$ cat src/rtl/mem_port_arbiter.sv
// Three-way arbiter for the shared 16-bit memory port: fixed priority dm > if > ld,
// a starvation override for the loader, and MEM_LAT-cycle sequencing of each access.
module mem_port_arbiter #(
  parameter int MEM_LAT  = 1,
  parameter int MAX_WAIT = 4
) (
  input  logic        clk_i,
  input  logic        rst_i,
  input  logic        if_req_i,
  input  logic [15:0] if_addr_i,
  output logic        if_gnt_o,
  output logic        if_rvalid_o,
  input  logic        dm_req_i,
  input  logic        dm_we_i,
  input  logic [15:0] dm_addr_i,
  input  logic [15:0] dm_wdata_i,
  output logic        dm_gnt_o,
  output logic        dm_rvalid_o,
  input  logic        ld_req_i,
  input  logic        ld_we_i,
  input  logic [15:0] ld_addr_i,
  input  logic [15:0] ld_wdata_i,
  output logic        ld_gnt_o,
  output logic        ld_rvalid_o,
  output logic [15:0] rdata_o,
  output logic        busy_o,
  output logic        mem_en_o,
  output logic        mem_we_o,
  output logic [15:0] mem_addr_o,
  output logic [15:0] mem_wdata_o,
  input  logic [15:0] mem_rdata_i
);
  typedef enum logic {IDLE, BUSY} state_e;

  // id is one-hot {ld, dm, if} so it maps straight onto the gnt/rvalid strobes
  typedef struct packed {
    logic [2:0]  id;
    logic        we;
    logic [15:0] addr;
    logic [15:0] wdata;
  } acc_t;

  localparam logic [2:0] LAT_INIT = 3'(MEM_LAT - 1);
  localparam logic [3:0] WAIT_MAX = 4'(MAX_WAIT);

  state_e      state_q, state_d;
  logic [2:0]  lat_q, lat_d;
  acc_t        acc_q, acc_d;
  logic [3:0]  ld_wait_q, ld_wait_d;
  logic [15:0] rdata_q, rdata_d;
  logic [2:0]  gnt_q, gnt_d;
  logic [2:0]  rvalid_q, rvalid_d;
  logic        any_req, ld_force;
  logic [2:0]  win;

  always_comb begin
    any_req  = if_req_i | dm_req_i | ld_req_i;
    ld_force = ld_req_i && (ld_wait_q == WAIT_MAX);
    if (ld_force || !(dm_req_i || if_req_i)) win = 3'b100;
    else if (dm_req_i)                       win = 3'b010;
    else                                     win = 3'b001;
  end

  always_comb begin
    state_d   = state_q;
    lat_d     = lat_q;
    acc_d     = acc_q;
    ld_wait_d = ld_wait_q;
    rdata_d   = rdata_q;
    gnt_d     = '0;
    rvalid_d  = '0;
    case (state_q)
      IDLE: begin
        if (any_req) begin
          state_d  = BUSY;
          lat_d    = LAT_INIT;
          gnt_d    = win;
          acc_d.id = win;
          if (win[2]) begin
            acc_d.we    = ld_we_i;
            acc_d.addr  = ld_addr_i;
            acc_d.wdata = ld_wdata_i;
          end else if (win[1]) begin
            acc_d.we    = dm_we_i;
            acc_d.addr  = dm_addr_i;
            acc_d.wdata = dm_wdata_i;
          end else begin
            acc_d.we    = 1'b0;
            acc_d.addr  = if_addr_i;
            acc_d.wdata = '0;
          end
          // loader loss counter only moves when an arbitration actually happens
          if (ld_req_i && !win[2])
            ld_wait_d = (ld_wait_q == WAIT_MAX) ? ld_wait_q : ld_wait_q + 4'd1;
          else
            ld_wait_d = '0;
        end
      end
      BUSY: begin
        if (lat_q == '0) begin
          state_d = IDLE;
          if (!acc_q.we) begin
            rdata_d  = mem_rdata_i;
            rvalid_d = acc_q.id;
          end
        end else begin
          lat_d = lat_q - 3'd1;
        end
      end
    endcase
  end

  always_ff @(posedge clk_i) begin
    if (rst_i) begin
      state_q   <= IDLE;
      lat_q     <= '0;
      acc_q     <= '0;
      ld_wait_q <= '0;
      rdata_q   <= '0;
      gnt_q     <= '0;
      rvalid_q  <= '0;
    end else begin
      state_q   <= state_d;
      lat_q     <= lat_d;
      acc_q     <= acc_d;
      ld_wait_q <= ld_wait_d;
      rdata_q   <= rdata_d;
      gnt_q     <= gnt_d;
      rvalid_q  <= rvalid_d;
    end
  end

  assign busy_o      = (state_q == BUSY);
  assign mem_en_o    = busy_o;
  assign mem_we_o    = busy_o & acc_q.we;
  assign mem_addr_o  = busy_o ? acc_q.addr  : '0;
  assign mem_wdata_o = busy_o ? acc_q.wdata : '0;
  assign rdata_o     = rdata_q;
  assign if_gnt_o    = gnt_q[0];
  assign dm_gnt_o    = gnt_q[1];
  assign ld_gnt_o    = gnt_q[2];
  assign if_rvalid_o = rvalid_q[0];
  assign dm_rvalid_o = rvalid_q[1];
  assign ld_rvalid_o = rvalid_q[2];
endmodule

$ cat config.mk
export PLATFORM = asap7
export DESIGN_NAME = mem_port_arbiter
export DESIGN_NICKNAME = d
export VERILOG_FILES = /design/src/rtl/mem_port_arbiter.sv
export SDC_FILE = /design/constraint.sdc
export NUM_CORES = 1
export LEC_CHECK = 0
export BUFFER_PORTS_ARGS = -buffer_cell BUFx2_ASAP7_75t_R
export CORE_MARGIN = 2
export CORE_UTILIZATION = 29
export CORNER = TC
export CTS_CLUSTER_DIAMETER = 15
export DETAILED_ROUTE_END_ITERATION = 6
export PLACE_DENSITY = 0.49
export SLEW_MARGIN = 5
export SYNTH_ARGS = -nofsm -noshare
export SYNTH_HDL_FRONTEND = slang
export SYNTH_SLANG_ARGS = --single-unit
$ cat constraint.sdc
# times in ps, capacitances in fF
create_clock -name clk_i -period 764 [get_ports clk_i]
set_clock_uncertainty 20 [all_clocks]
set_input_delay 76.4 -clock clk_i [delete_from_list [all_inputs] [get_ports clk_i]]
set_output_delay 76.4 -clock clk_i [all_outputs]
set_load 0.5 [all_outputs]
==> results of run 1 <==
logic make-up (layout without fill, tap and decap cells):
kind of cell,after synthesis,after routing
buffers and inverters,86,229
flip-flops,66,66
AO/OA/AOI/OAI,112,112
AND/OR/NAND/NOR,111,111
XOR/XNOR,2,2
power breakdown:
group	switching, W	internal [W]	total [W]
clock network	0.0000349	0.0000436	0.0000785
logic	0.0000213	0.0000285	0.0000498
registers	0.00000813	0.000113	0.000121
stage by stage:
| step | setup WS (ps) | hold slack [ps] |
|---|---|---|
| after floorplan | 473 | 38.8 |
| after global placement | 335 | 41.5 |
| after detailed placement | 331 | 41.0 |
| after CTS | 332 | 19.7 |
| after global routing | 315 | 18.1 |
| final | 335 | 22.2 |
layout make-up:
type / instances / area [sq um]
multi-input cells: 225 / 25.3
inverters: 52 / 2.29
flip-flops and latches: 66 / 19.3
repair buffers: 161 / 11.8
fillers: 855 / 106
clock buffers: 16 / 1.87
well taps: 96 / 2.80
registers in the layout, indices dropped and copies added (netlist names):
name       cells
gnt_q          3
rvalid_q       3
rdata_o       16
acc_q         36
busy_o         1
lat_q          3
ld_wait_q      4
placed cells by master (no fill, tap or decap):
cell type / instances
OA211x2: 17
OR4x1: 2
AOI21x1: 17
OR2x2: 1
XNOR2x2: 2
AND2x4: 1
BUFx4f: 1
DFFHQNx2: 1
AO21x1: 4
BUFx3: 2
BUFx2: 162
BUFx10: 3
OA21x2: 36
BUFx4: 9
OR3x1: 7
DFFHQNx1: 65
AND4x1: 2
OAI21x1: 2
AO222x2: 17
INVx1: 51
NAND2x1: 18
INVx2: 1
AND3x1: 20
AO32x1: 2
AND2x2: 20
OA31x2: 17
NOR2x1: 38
AND5x1: 1
AND3x2: 1
final timing paths:
path / from / endpoint / slack, ps / depth (start not counted)
min: ld_wdata_i[4] / acc_q[4] / 22 / 2
max reg2reg: busy_o / acc_q[17] / 335 / 4
max: busy_o / acc_q[17] / 335 / 4
min reg2reg: acc_q[35] / rvalid_q[2] / 38 / 2
worst max-delay path, stage by stage (launching register included):
cell and delay, ps:
DFFHQNx2 151, OAI21x1 114, BUFx3 72, AOI21x1 20, OA31x2 32
metal layers:
metal  part of all wire (%)  routed length, microns  vias up
M5                      9.1                     125        0
M7                        0                       0        -
M2                       42                     576     1952
M1                        -                       -     1564
M4                       11                     148       92
M6                        0                       0        0
M3                       38                     528      230
==> results.tsv, run 1 <==
metric	value	unit
synth_seq_area_share	38.5	%
slew_headroom	33.5	%
syn_area	50.1	sq um
outcome	complete, no violations	
drc	0	
grt_setup_unrepaired	no	
synth_fa_ha_area_share	0	%
firstDrtPassIters	4	
io_buffers	159	
setup_viol	0	
overflow	0	
drive_gt1_share	56.0	%
finalPower	0.000249	W
busiest_layer	M2	
async_flop_share	0	%
synth_cells	377	
syn-num-nets	480	
dpl.hpwl	1100	microns
cp-end-kind	flip-flop	
final_cell_area	63.3	sq um
diodes	0	
cts_buffer_depth	2	
period_share	56.2	%
synth_largest_area_cell	DFFHQNx1	
grt_pass1_wl	2090	microns
cts_tree	built	
hold_viol	0	
ctsHoldBuffers	0	
routed_wl	1380	microns
place.gp.congestion	0.541	
worst_hold_path_type	input port to flip-flop	
min_period	429	ps
grt_usage	5.61	%
synthSimpleGateAreaFrac	19.7	%
synth_most_common_cell	DFFHQNx1	
start_util	29.6	%
numCtsBuffers	9	
ys.flop_type	DFFHQNx1	
ctsResizeCount	0	
first_global_vias	3648	
cts_setup_buffers	0	
fp.dieH	17.1	microns
drv_cap	0	
ys_warn_count	1	
synth.avg_cell_area	0.133	sq um
max_slew.worst_pin.slew	213	ps
vdd.ir_drop.worst	0.757	mV
place_inst	600	
cts.reportedPaths.clkPinSlew	21	ps
viasPerCell	6.23	
area_delta_synth_final	26.5	%
num_rows	48	
placed_cell_area	61.5	sq um
grt_use_m3	9.00	%
clock.fmax	2330	MHz
fin_setup_tns	0	ps
synth-xor-area-share	0.641	%
pin_count	160	
cp.required	794	ps
first_iter_violations	92	
wire_per_inst	2.24	microns
synthTopCellsByCount	66 x DFFHQNx1, 51 x INVx1, 38 x NOR2x1	
synth_compound_area_share	30.3	%
cts_htree_levels	3	
insertion_delay	62	ps
cts_root_buffer	BUFx4	
startpoint_type	flip-flop	
arrival	459	ps
slew_violations	0	
die_area	294	sq um
synth_area_leaders	DFFHQNx1 38%, OA31x2 7.4%, OA21x2 7.3%, NOR2x1 6.6%, AO222x2 5.9%	
leakage	54.3	nW
yosysTopAreaCellShare	38.5	%
clkSinkCount	66	
fin_nets	618	
vias	3838	
synth.distinct_cells	27	
fin_cells	616	
power.density	3940	nW/um^2
timing_worst_setup_path_type	flip-flop to flip-flop	
grt_max_degree	43	
die_w	17.1	microns
crit_path_max_fanout	42	
synth_comb_area_leader	compound AO/OA/AOI/OAI gates	
ant_nets	0	
core_area	169	sq um
final_util	37.4	%
use_m2	12.3	%
grt_util_m4	2.93	%
ys_ff_latch	66	
Note: power is estimated with default switching activity, not from simulation.
==> run 2, diff against run 1 <==
PLACE_DENSITY = 0.51   (was 0.49)
clock period = 355 ps   (was 764 ps; I/O delays follow)
==> results.tsv, run 2 (synthesis results as in run 1) <==
metric	value	unit
setup_viol	0	
routed_wl	1480	microns
pin_count	160	
cts.reportedPaths.clkPinSlew	22	ps
timing_worst_setup_path_type	flip-flop to output pin	
slew_headroom	55.6	%
fin_setup_tns	0	ps
vdd.ir_drop.worst	1.68	mV
numCtsBuffers	9	
cts_root_buffer	BUFx4	
power.density	7710	nW/um^2
firstDrtPassIters	4	
slew_violations	0	
cts_setup_buffers	0	
grt_usage	5.93	%
wire_per_inst	1.99	microns
die_area	294	sq um
cpPeakStageDelay	82	ps
r2r_setup_slack	42	ps
die_w	17.1	microns
leakage	63.9	nW
grt_pass1_wl	2280	microns
first_iter_violations	124	
drv_cap	0	
final_cell_mix	278 x BUFx2, 65 x DFFHQNx1, 51 x INVx1	
hold_viol	0	
cp-end-kind	output pin	
drc	0	
final_common_cell	BUFx2	
clkSinkCount	66	
area_delta_synth_final	44.9	%
worst_hold_path_type	input port to flip-flop	
top_register	acc_q	
multi_input_area	25.3	sq um
min_period	341	ps
io_buffers	159	
outcome	complete, no violations	
arrival	286	ps
start_util	29.6	%
viasPerCell	5.98	
place.gp.congestion	0.562	
cp.required	300	ps
cp_cell_sequence	BUFx3 > NOR2x1 > BUFx2	
max_slew.worst_pin.slew	142	ps
cts_htree_levels	3	
diodes	0	
vias	4429	
startpoint_type	flip-flop	
num_rows	48	
dpl.hpwl	1130	microns
insertion_delay	62	ps
nFillCells	859	
ant_nets	0	
cts_tree	built	
fin_nets	743	
largest_reg_flops	36	
cp_slowest_cell	DFFHQNx2	
core_area	169	sq um
cts_buffer_depth	2	
crit_path_max_fanout	33	
fp.dieH	17.1	microns
grt_setup_unrepaired	no	
regArea	19.3	sq um
finalPower	0.000559	W
overflow	0	
drive_gt1_share	64.5	%
grt_max_degree	36	
first_global_vias	4324	
period_share	96.1	%
clock.fmax	2930	MHz
[run 2: changes by cell type in the layout (fill, tap and decap cells not counted), sizes merged]
cell | previous run | this run
BUF | 177 | 302
[run 2: final timing paths]
kind	from	end	depth (start not counted)
max reg2reg	busy_o	acc_q[10]	4
min	if_req_i	gnt_q[0]	2
min reg2reg	acc_q[33]	rvalid_q[0]	2
max	busy_o	mem_wdata_o[9]	3
[run 2: power by group]
group          leakage, nW  switching, W  internal, W
clock network         2.23     0.0000759    0.0000897
registers             14.9     0.0000139     0.000243
logic                 46.8     0.0000567    0.0000798
total                 63.9      0.000146     0.000413
[run 2: layout make-up]
cell class                      count  area share (%)
Clock buffer                       16            2.51
Timing Repair Buffer              286            29.0
Multi-Input combinational cell    225            34.9
Inverter                           52            3.16
Tap cell                           96            3.86
Sequential cell                    66            26.6
[run 2: worst max-delay path, delay by kind of cell, from the launching register on]
family	cells	cell delay, ps
simple gates	1	30
buf+inv	2	94
flops	1	82
[run 2: metal layers]
layer,wire length [microns],GRT usage [%],up-vias
M7,0,0,-
M6,0,0,0
M5,84,2.54,0
M4,154,3.10,76
M3,596,10.1,275
M2,641,13.5,2264
M1,-,-,1814
[run 2: what timing repair did]
| action | CTS | global route |
|---|---|---|
| hold buffers | 114 | 3 |
| endpoints found under the hold margin | 50 | 3 |
| resized for setup | 0 | 0 |
[run 2: per-stage QoR]
stage	utilization, %	setup slack [ps]	cell area [sq um]	instances	hold slack (ps)
4_1_cts	42.7	17.9	72.3	738	0.229
5_1_grt	42.8	1.46	72.5	741	2.72
3_5_place_dp	36.7	57.3	62.2	608	42.4
2_1_floorplan	-	90.9	50.1	377	31.5
6_report	42.8	13.9	72.5	741	5.17
3_3_place_gp	36.7	60.6	62.2	608	43.1
